$ cat config.mk
export PLATFORM = asap7
export DESIGN_NAME = stream_demux2
export DESIGN_NICKNAME = d
export VERILOG_FILES = /design/src/rtl/stream_pkg.sv /design/src/rtl/stream_slice.sv /design/src/rtl/stream_demux2.sv
export SDC_FILE = /design/constraint.sdc
export NUM_CORES = 1
export LEC_CHECK = 0
export BUFFER_PORTS_ARGS = -buffer_cell BUFx4_ASAP7_75t_R
export CAP_MARGIN = 15
export CELL_PAD_IN_SITES_DETAIL_PLACEMENT = 2
export CELL_PAD_IN_SITES_GLOBAL_PLACEMENT = 2
export CORE_MARGIN = 1
export CORE_UTILIZATION = 36
export CORNER = WC
export CTS_BUF_LIST = BUFx16f_ASAP7_75t_R
export CTS_CLUSTER_SIZE = 30
export DETAILED_ROUTE_END_ITERATION = 16
export PLACE_DENSITY = 0.83
export SLEW_MARGIN = 20
export SYNTH_ARGS = -nofsm -noshare
export SYNTH_HDL_FRONTEND = slang
export SYNTH_SLANG_ARGS = --single-unit
export TNS_END_PERCENT = 50
$ cat constraint.sdc
# times in ps, capacitances in fF
create_clock -name clk -period 750 [get_ports clk]
set_input_delay 75 -clock clk [delete_from_list [all_inputs] [get_ports clk]]
set_output_delay 75 -clock clk [all_outputs]
set_load 2 [all_outputs]
$ cat src/rtl/stream_pkg.sv
// Shared definitions for the two-way stream demultiplexer.
//   state_t  : packet-tracking FSM states (IDLE / PKT_A / PKT_B)
//   ROUTE_A / ROUTE_B : route encoding used by the top level
//   route_of : maps the two select bits to a route
package stream_pkg;

    typedef enum logic [1:0] {
        IDLE  = 2'd0,
        PKT_A = 2'd1,
        PKT_B = 2'd2
    } state_t;

    localparam logic ROUTE_A = 1'b0;
    localparam logic ROUTE_B = 1'b1;

    // Port B only when both select bits are set; every other pattern goes to A.
    function automatic logic route_of(input logic sel_b1, input logic sel_b2);
        return (sel_b1 && sel_b2) ? ROUTE_B : ROUTE_A;
    endfunction

endpackage

$ cat src/rtl/stream_slice.sv
// One-entry register slice for a valid/ready stream.
// Ports:
//   clk_i, reset_i : clock, synchronous active-high reset
//   load_i         : write data_i into the slice this cycle (caller guarantees space_o)
//   data_i         : payload to store
//   ready_i        : downstream sink ready
//   valid_o        : slice holds a beat
//   data_o         : held payload (cleared to 0 on reset, kept after drain)
//   space_o        : slice can take a beat this cycle (empty, or draining now)
module stream_slice #(
    parameter int W = 9
) (
    input  logic         clk_i,
    input  logic         reset_i,
    input  logic         load_i,
    input  logic [W-1:0] data_i,
    input  logic         ready_i,
    output logic         valid_o,
    output logic [W-1:0] data_o,
    output logic         space_o
);

    logic         valid_q, valid_d;
    logic [W-1:0] data_q, data_d;

    always_comb begin
        valid_d = valid_q;
        data_d  = data_q;
        if (load_i) begin
            valid_d = 1'b1;
            data_d  = data_i;
        end else if (ready_i) begin
            valid_d = 1'b0;
        end
    end

    always_ff @(posedge clk_i) begin
        if (reset_i) begin
            valid_q <= 1'b0;
            data_q  <= '0;
        end else begin
            valid_q <= valid_d;
            data_q  <= data_d;
        end
    end

    assign valid_o = valid_q;
    assign data_o  = data_q;
    // Full-and-draining counts as space so a stream can run at one beat per cycle.
    assign space_o = !valid_q || ready_i;

endmodule

$ cat src/rtl/stream_demux2.sv
// Two-way packet stream demultiplexer. A packet's route is chosen from
// sel_b1/sel_b2 on its first beat and held until its last beat; each output
// port sits behind a one-entry register slice (1-cycle latency).
// Handshake: on every port a beat moves when valid & ready are both high in
// the same cycle; a source holding valid keeps data/last stable until then.
// Ports:
//   clk, reset                      : clock, synchronous active-high reset
//   in_data/in_valid/in_last/in_ready : upstream stream
//   sel_b1, sel_b2                  : route select (B only when both are 1)
//   a_data/a_valid/a_last/a_ready   : port A stream
//   b_data/b_valid/b_last/b_ready   : port B stream
//   pkt_cnt_a, pkt_cnt_b            : completed packets per port (wrap at 256)
//   busy                            : a packet is in progress
//   state_dbg                       : current FSM state (stream_pkg::state_t)
module stream_demux2
    import stream_pkg::*;
#(
    parameter int WIDTH = 8
) (
    input  logic             clk,
    input  logic             reset,
    input  logic [WIDTH-1:0] in_data,
    input  logic             in_valid,
    input  logic             in_last,
    output logic             in_ready,
    input  logic             sel_b1,
    input  logic             sel_b2,
    output logic [WIDTH-1:0] a_data,
    output logic             a_valid,
    output logic             a_last,
    input  logic             a_ready,
    output logic [WIDTH-1:0] b_data,
    output logic             b_valid,
    output logic             b_last,
    input  logic             b_ready,
    output logic [7:0]       pkt_cnt_a,
    output logic [7:0]       pkt_cnt_b,
    output logic             busy,
    output logic [1:0]       state_dbg
);

    state_t     state_q;
    logic [7:0] cnt_a_q, cnt_b_q;
    logic       route_cur;
    logic       a_space, b_space;
    logic       xfer;
    logic       load_a, load_b;

    // In IDLE the incoming beat starts a packet, so the live select decides;
    // mid-packet the state itself carries the latched route.
    always_comb begin
        route_cur = ROUTE_A;
        case (state_q)
            IDLE:    route_cur = route_of(sel_b1, sel_b2);
            PKT_B:   route_cur = ROUTE_B;
            default: route_cur = ROUTE_A;
        endcase
    end

    // Depends only on state, select and the sink side, never on in_valid.
    assign in_ready = !reset && ((route_cur == ROUTE_B) ? b_space : a_space);
    assign xfer     = in_valid && in_ready;
    assign load_a   = xfer && (route_cur == ROUTE_A);
    assign load_b   = xfer && (route_cur == ROUTE_B);

    always_ff @(posedge clk) begin
        if (reset) begin
            state_q <= IDLE;
            cnt_a_q <= 8'd0;
            cnt_b_q <= 8'd0;
        end else if (xfer) begin
            if (in_last) begin
                state_q <= IDLE;
                if (route_cur == ROUTE_B) cnt_b_q <= cnt_b_q + 8'd1;
                else                      cnt_a_q <= cnt_a_q + 8'd1;
            end else begin
                state_q <= (route_cur == ROUTE_B) ? PKT_B : PKT_A;
            end
        end
    end

    stream_slice #(.W(WIDTH + 1)) u_slice_a (
        .clk_i   (clk),
        .reset_i (reset),
        .load_i  (load_a),
        .data_i  ({in_last, in_data}),
        .ready_i (a_ready),
        .valid_o (a_valid),
        .data_o  ({a_last, a_data}),
        .space_o (a_space)
    );

    stream_slice #(.W(WIDTH + 1)) u_slice_b (
        .clk_i   (clk),
        .reset_i (reset),
        .load_i  (load_b),
        .data_i  ({in_last, in_data}),
        .ready_i (b_ready),
        .valid_o (b_valid),
        .data_o  ({b_last, b_data}),
        .space_o (b_space)
    );

    assign pkt_cnt_a = cnt_a_q;
    assign pkt_cnt_b = cnt_b_q;
    assign busy      = (state_q != IDLE);
    assign state_dbg = state_q;

endmodule

# Word level (Yosys, flattened, before mapping)
# Index checks and enable logic that the tools add are counted.
dict set report classes {
  n_addsub 2
  eq_ne 1
  bitwise_logic 1
  n_mux 9
  reduce_logical 16
}
# cell count
set ops {}
lappend ops {{adder 8 x 1 -> 8 bit (second input constant)} 2}
lappend ops {{2-to-1 mux 1 bit} 6}
lappend ops {{AND reduction 3 bit} 2}
lappend ops {{nonzero test 2 bit} 3}
lappend ops {{logical AND 1 bit} 5}
lappend ops {{2-to-1 mux 2 bit} 2}
lappend ops {{logical NOT 1 bit} 3}
lappend ops {{== test 2 bit (second input constant)} 1}
lappend ops {{logical NOT 2 bit} 1}
lappend ops {{logical OR 1 bit} 2}
lappend ops {{case mux 1 bit (2 select lines)} 1}
lappend ops {{NOT 1 bit} 1}
dict set report totals {
  input_bits 16
  word_cells 36
  out_inout_bits 40
  regBits 38
}

# Longest topological paths before layout
# Gate-level depths: netlist (run 1).
dict set report depth {
  ltp_word 8
  depth_mapped 7
  depth_no_buf 4
}

# Modules after synthesis
# From an unflattened synthesis (run 1), not the netlist that was laid out.
dict set report unflattened {
  cells_unflattened 239
  area_unflattened_um2 29.175
}
# module seq_area_each_um2 area_each_um2 cells_each n_inst
set by_module_without_submodules {}
lappend by_module_without_submodules {stream_demux2 5.249 15.907 131 1}
lappend by_module_without_submodules {stream_slice 2.916 6.634 54 2}

# Worst setup path before layout (run 1)
# Ideal clock, no wire load.
dict set report synth_timing {
  path_kind {reg2out}
  startpoint {register state_q[0] (netlist: state_dbg[0])}
  endpoint {output in_ready}
  stages_incl_launch_ff 7
  path_buffers 3
  required_ps 675.0
  setup_slack_ps 345.2
  t_arrival_ps 329.8
  cell_sequence {DFFHQNx1 > INVx2 > AO21x1 > BUFx3 > BUFx2 > OA211x2 > BUFx2}
}
dict set report synth_via {
  elab_chain_len 4
  elab_cells_between_ends 5
  cone_classes {eq/ne (1); mux (2); reduce/logical (2)}
}
# item line
set synth_rtl {}
lappend synth_rtl {{from (decl)} stream_demux2.sv:42} ;# state_t state_q;
lappend synth_rtl {{from (signal assigned)} stream_demux2.sv:77} ;# state_q <= (route_cur == ROUTE_B) ? PKT_B : PKT_A;
lappend synth_rtl {{== test 2 bit / logical NOT 2 bit (equally long branches)} stream_demux2.sv:53} ;# case (state_q)
lappend synth_rtl {{case mux 1 bit (2 select lines) (*)} stream_demux2.sv:53}
lappend synth_rtl {{2-to-1 mux 1 bit (*)} stream_demux2.sv:61} ;# assign in_ready = !reset && ((route_cur == ROUTE_B) ? b_space : a_space);
lappend synth_rtl {{logical AND 1 bit (*)} stream_demux2.sv:61}
lappend synth_rtl {{to (decl)} stream_demux2.sv:25} ;# output logic in_ready,
# Mark *: on every way between the ends. The rest lies on a longest branch, timed or not.

# Final worst setup path (run 1)
# Same ends and word-level chain as after synthesis.

==> metrics, run 1 <==
status=completed; worst-margin pin slew=~220 ps; hold path cells=2; multi-input logic area=13.7 sq um; final setup fails=0; main area contributors after synthesis=DFFHQNx1, OA211x2, OR3x1, INVx1, BUFx2; CTS tree=done; CTS H-tree lvls=2; Post-Syn Area=between 20 and 30 sq um; GRT Residual Overflow=0; Yosys top cell area share=37.7%; Die Area=between 100 and 150 sq um; M3 Wirelength=roughly 350 um; area grow syn2layout=24.3%; root buf cell=BUFx16f; Ys Warns=1; Routed WL=slightly above 700 um; Leakage=529 nW; DRT M2 WL=295 um; Placeable Area=79.9 sq um; synthesized flop and latch total=38; Clock transition at path regs=15 ps; first-pass GRT wire length=around 1.1 mm; vias in the first global route=roughly 2,300; highest clock rate=between 2 and 2.5 GHz; Synth Instances=240; post_cts resized=0; RSZ-0062 raised after global routing=no; Unique masters post-synth=29; Initial Utilization=36.8%; Layout Skew=2.69 ps; cts bufs inserted=5; RePlAce Congestion=0.524; Wirelength per Cell=2.10 um; clk sinks=38; routed wl M4=44 um; P per Cell Area=3550 mW/mm^2; Seq/Total Area, Yosys=37.7%; required time of the critical path=675 ps; row cnt=33; most frequent cell after synthesis=INVx1; routed via count=2,206; slew margin rel.=30.5%; final hold slack=67.6 ps; Clock Latency Late Sink=55 ps; FILL cells=512; ant diodes=0; buffer count from post-CTS setup fixing=0; Post-Syn Nets=256; Final Power=~0.13 mW; final worst-path cycle share=62.4%; final slew viol count=0; DR iter-0 viols=25; Most used DFF post-synth=DFFHQNx1; Peak VDD IR=between 1000 and 1500 uV; reg2reg path depth=5; via/cell ratio=around 6.5; layout cell share with drive strength beyond 1=around two fifths; CP Max Fanout=11; R2R Setup Slk=291 ps; hold buffer count at CTS=0; Crit-path slowest cell=DFFHQNx1; TNS Setup=0 ps; Crit Path Class=reg2out; Startpoint Class=flop; Register Area=11.1 sq um; IO buf count=55; Top Family by Delay on Critical Path=compound AO/OA/AOI/OAI gates; crit-path cells=INVx2 -> AO21x1 -> NAND2x1 -> OA211x2 -> BUFx4; asr flop ratio synth=0%; max-cap violations=0; largest net degree at the start of global routing=24; most common library cells after synthesis=INVx1, DFFHQNx1, BUFx2, OR3x1, OA211x2; Die Span Y=about 11 um; post-synth top area cell=DFFHQNx1; DRC errors left=0; Crit path depth=5; fin crit period=about 470 ps; HP Class=in2reg; I/O pins=56; Post-DRT Antenna Nets=0; Total GRT Usage=7.28%; First-pass DRT Iterations=3; buffers plus inverters on the worst setup path=2; syn avg cell area=0.123 sq um; Final Hold Fails=0; placed wire-length estimate=545 um; worst-case clock buffer depth=2; Crit path largest cell delay=98 ps; critical path arrival=393 ps; Worst Setup End Kind=output pin; die width=11.0 um; nets=289
-- placed cells by master, fill, tap and decap left out --
cell / n
AOI21x1: 3
OAI21x1: 2
BUFx4: 55
BUFx16f: 6
NAND2x1: 5
BUFx2: 3
AND4x1: 3
NOR2x1: 7
OR4x1: 10
NOR3x1: 4
INVx2: 4
OA31x2: 2
AOI211x1: 2
OR2x2: 6
AND3x1: 10
OR5x1: 5
AND2x2: 1
OR3x1: 24
AND5x1: 3
OA21x2: 3
OA211x2: 20
INVx1: 42
OR4x2: 2
AO21x1: 9
AO31x2: 5
DFFHQNx1: 38
-- layout make-up --
type	instances	area share, %
multi-input cells	126	37.6
clock buffers	6	5.26
repair buffers	58	15.9
well taps	66	5.26
clock inverters	2	0.319
inverters	44	5.34
flip-flops and latches	38	30.3
-- stage by stage --
stage	setup slack [ps]	util (%)	instances	instance area (sq um)
2_1_floorplan	345	-	240	29.4
3_3_place_gp	278	43.2	332	34.5
3_5_place_dp	278	43.2	332	34.5
4_1_cts	281	45.8	340	36.6
5_1_grt	268	45.8	340	36.6
6_report	282	45.8	340	36.6
-- final timing paths --
check | start | end
min reg2reg | pkt_cnt_b[6] | pkt_cnt_b[6]
max reg2reg | state_dbg[0] | u_slice_b.data_o[0]
max | state_dbg[0] | in_ready
min | reset | state_dbg[1]
-- power by group --
group / switching, mW / internal [mW] / leakage, nW
Clock: 0.0199 / 0.0435 / 43.8
Sequential: 0.000735 / 0.0500 / 98.4
Combinational: 0.00821 / 0.00716 / 386
-- kinds of logic after synthesis --
| kind of cell | count (synthesis) | synth area share [%] |
|---|---|---|
| compound gates | 46 | 20.3 |
| flops | 38 | 37.7 |
| buf+inv | 76 | 15.6 |
| simple gates | 80 | 26.4 |
-- registers in the layout (all words and copies together), names as in the netlist --
name	flops
pkt_cnt_b	8
u_slice_b.valid_o	1
u_slice_a.data_o	9
state_dbg	2
u_slice_a.valid_o	1
pkt_cnt_a	8
u_slice_b.data_o	9
-- metal layers --
layer	vias to the layer above	share of wire (%)	GRT usage, %
M7	-	0	0
M6	0	0	0
M5	0	3.4	1.98
M4	28	6.2	2.46
M3	106	49	15.3
M2	1196	41	15.4
M1	876	-	-
(Power assumes the default switching activity.)
==> run 2, diff against run 1 <==
--- a/config.mk
+++ b/config.mk
@@ -10,12 +10,12 @@
 export CELL_PAD_IN_SITES_DETAIL_PLACEMENT = 2
 export CELL_PAD_IN_SITES_GLOBAL_PLACEMENT = 2
 export CORE_MARGIN = 1
-export CORE_UTILIZATION = 36
+export CORE_UTILIZATION = 34
 export CORNER = WC
 export CTS_BUF_LIST = BUFx16f_ASAP7_75t_R
 export CTS_CLUSTER_SIZE = 30
 export DETAILED_ROUTE_END_ITERATION = 16
-export PLACE_DENSITY = 0.83
+export PLACE_DENSITY = 0.79
 export SLEW_MARGIN = 20
 export SYNTH_ARGS = -nofsm -noshare
 export SYNTH_HDL_FRONTEND = slang
==> constraint.sdc (replaced) <==
# times in ps, capacitances in fF
create_clock -name clk -period 440 [get_ports clk]
set_input_delay 44 -clock clk [delete_from_list [all_inputs] [get_ports clk]]
set_output_delay 44 -clock clk [all_outputs]
set_load 2 [all_outputs]
==> metrics, run 2 (same netlist as run 1, synthesis figures left out) <==
status=completed; Hold Path Sink=state_dbg[0]; DR iter-0 viols=22; Clock Latency Late Sink=55 ps; Wirelength per Cell=1.98 um; crit-path cells=INVx2 -> AO21x1 -> BUFx2 -> OA211x2 -> BUFx4; routed via count=2,223; DRC errors left=0; r2r startpoint=u_slice_b.valid_o; buffer count from post-CTS setup fixing=0; Total GRT Usage=6.66%; R2R Setup Slk=54 ps; Crit-path slowest cell=DFFHQNx1; Clock transition at path regs=15 ps; via/cell ratio=around 6.4; most common cell after layout, fill and taps aside=BUFx4; cts bufs inserted=5; hold buffer count at CTS=0; Initial Utilization=34.7%; CTS tree=done; final setup fails=0; final worst-path cycle share=95.6%; Die Span Y=11.3 um; Crit path largest cell delay=approximately 95 ps; max-cap violations=0; post_cts resized=0; root buf cell=BUFx16f; largest net degree at the start of global routing=27; worst-margin pin slew=144 ps; vias in the first global route=roughly 2,200; first-pass GRT wire length=1.06 mm; row cnt=34; Leakage=530 nW; I/O pins=56; Layout Skew=approximately 2.8 ps; hold_sp=reset; layout cell share with drive strength beyond 1=40.1%; P per Cell Area=~5700 mW/mm^2; Post-DRT Antenna Nets=0; Final WS setup=19.1 ps; clk sinks=38; Crit Path Class=reg2out; TNS Setup=0 ps; slew margin rel.=between 50 and 60%; area grow syn2layout=25.0%; HP Class=in2reg; Worst Setup End Kind=output pin; IO buf count=55; dpl ws=51.0 ps; worst-case clock buffer depth=2; Startpoint Class=flop; Die Area=128 sq um; ant diodes=0; fin crit period=between 400 and 500 ps; commonest non-fill, non-tap cells in the layout=BUFx4, INVx1, DFFHQNx1, OR3x1, OA211x2; RSZ-0062 raised after global routing=no; highest clock rate=2.38 GHz; CP Max Fanout=8; placed wire-length estimate=~520 um; First-pass DRT Iterations=2; Peak VDD IR=1830 uV; GRT Residual Overflow=0; CTS H-tree lvls=2; critical path arrival=approximately 380 ps; nets=295; Routed WL=686 um; hold path cells=2; required time of the critical path=about 400 ps; Final Hold Fails=0; die width=approximately 11 um; Placeable Area=around 85 sq um; final core area utilization=43.4%; reg2reg end=u_slice_b.data_o[7]; reg2reg path depth=4; RePlAce Congestion=0.516; final slew viol count=0
-- run 2: changes by cell type in the layout (fill, tap and decap cells not counted), sizes merged --
cell	before	now
BUF	64	69
-- run 2: worst max path at each step --
stage / startpoint / slack (ps) / endpoint
after CTS: state_dbg[0] / 17 / in_ready
after detailed placement: u_slice_b.valid_o / 51 / u_slice_b.data_o[2]
after global placement: u_slice_b.valid_o / 59 / u_slice_b.data_o[6]
after global routing: state_dbg[0] / 5 / in_ready
after floorplan: pkt_cnt_a[2] / 48 / pkt_cnt_a[7]
final: state_dbg[0] / 19 / in_ready
-- run 2: cell type report --
cell class | instances | area, sq um
fill | 543 | 48.0
multi-input combinational | 126 | 13.7
sequential | 38 | 11.1
timing repair buffer | 64 | 6.30
tap | 68 | 1.98
inverter | 44 | 1.95
clock buffer | 5 | 1.60
clock inverter | 2 | 0.117
-- run 2: through the flow --
step	cell area (sq um)	instances	hold WS, ps	power (mW)
after floorplan	29.4	240	67.4	0.108
after global placement	35.1	340	84.0	0.116
after detailed placement	35.1	340	85.2	0.116
after CTS	36.8	347	25.8	0.209
after global routing	36.8	347	26.4	0.213
final	36.8	347	24.8	0.208
-- run 2: critical path, delay by kind of cell, from the launching register on --
family,cells,cell delay (ps)
AOI/OAI and AO/OA,2,103
buffers and inverters,3,122
DFF,1,95
-- run 2: routing by layer --
layer	track usage (%)	wire length [um]	up-vias
M5	1.51	19	0
M7	0	0	-
M1	-	-	887
M6	0	0	0
M4	2.74	48	29
M3	14.2	335	92
M2	13.8	283	1215
-- run 2: power breakdown --
part	internal [mW]	switching, mW
registers	0.0852	0.00123
logic	0.0127	0.0139
clock network	0.0621	0.0324
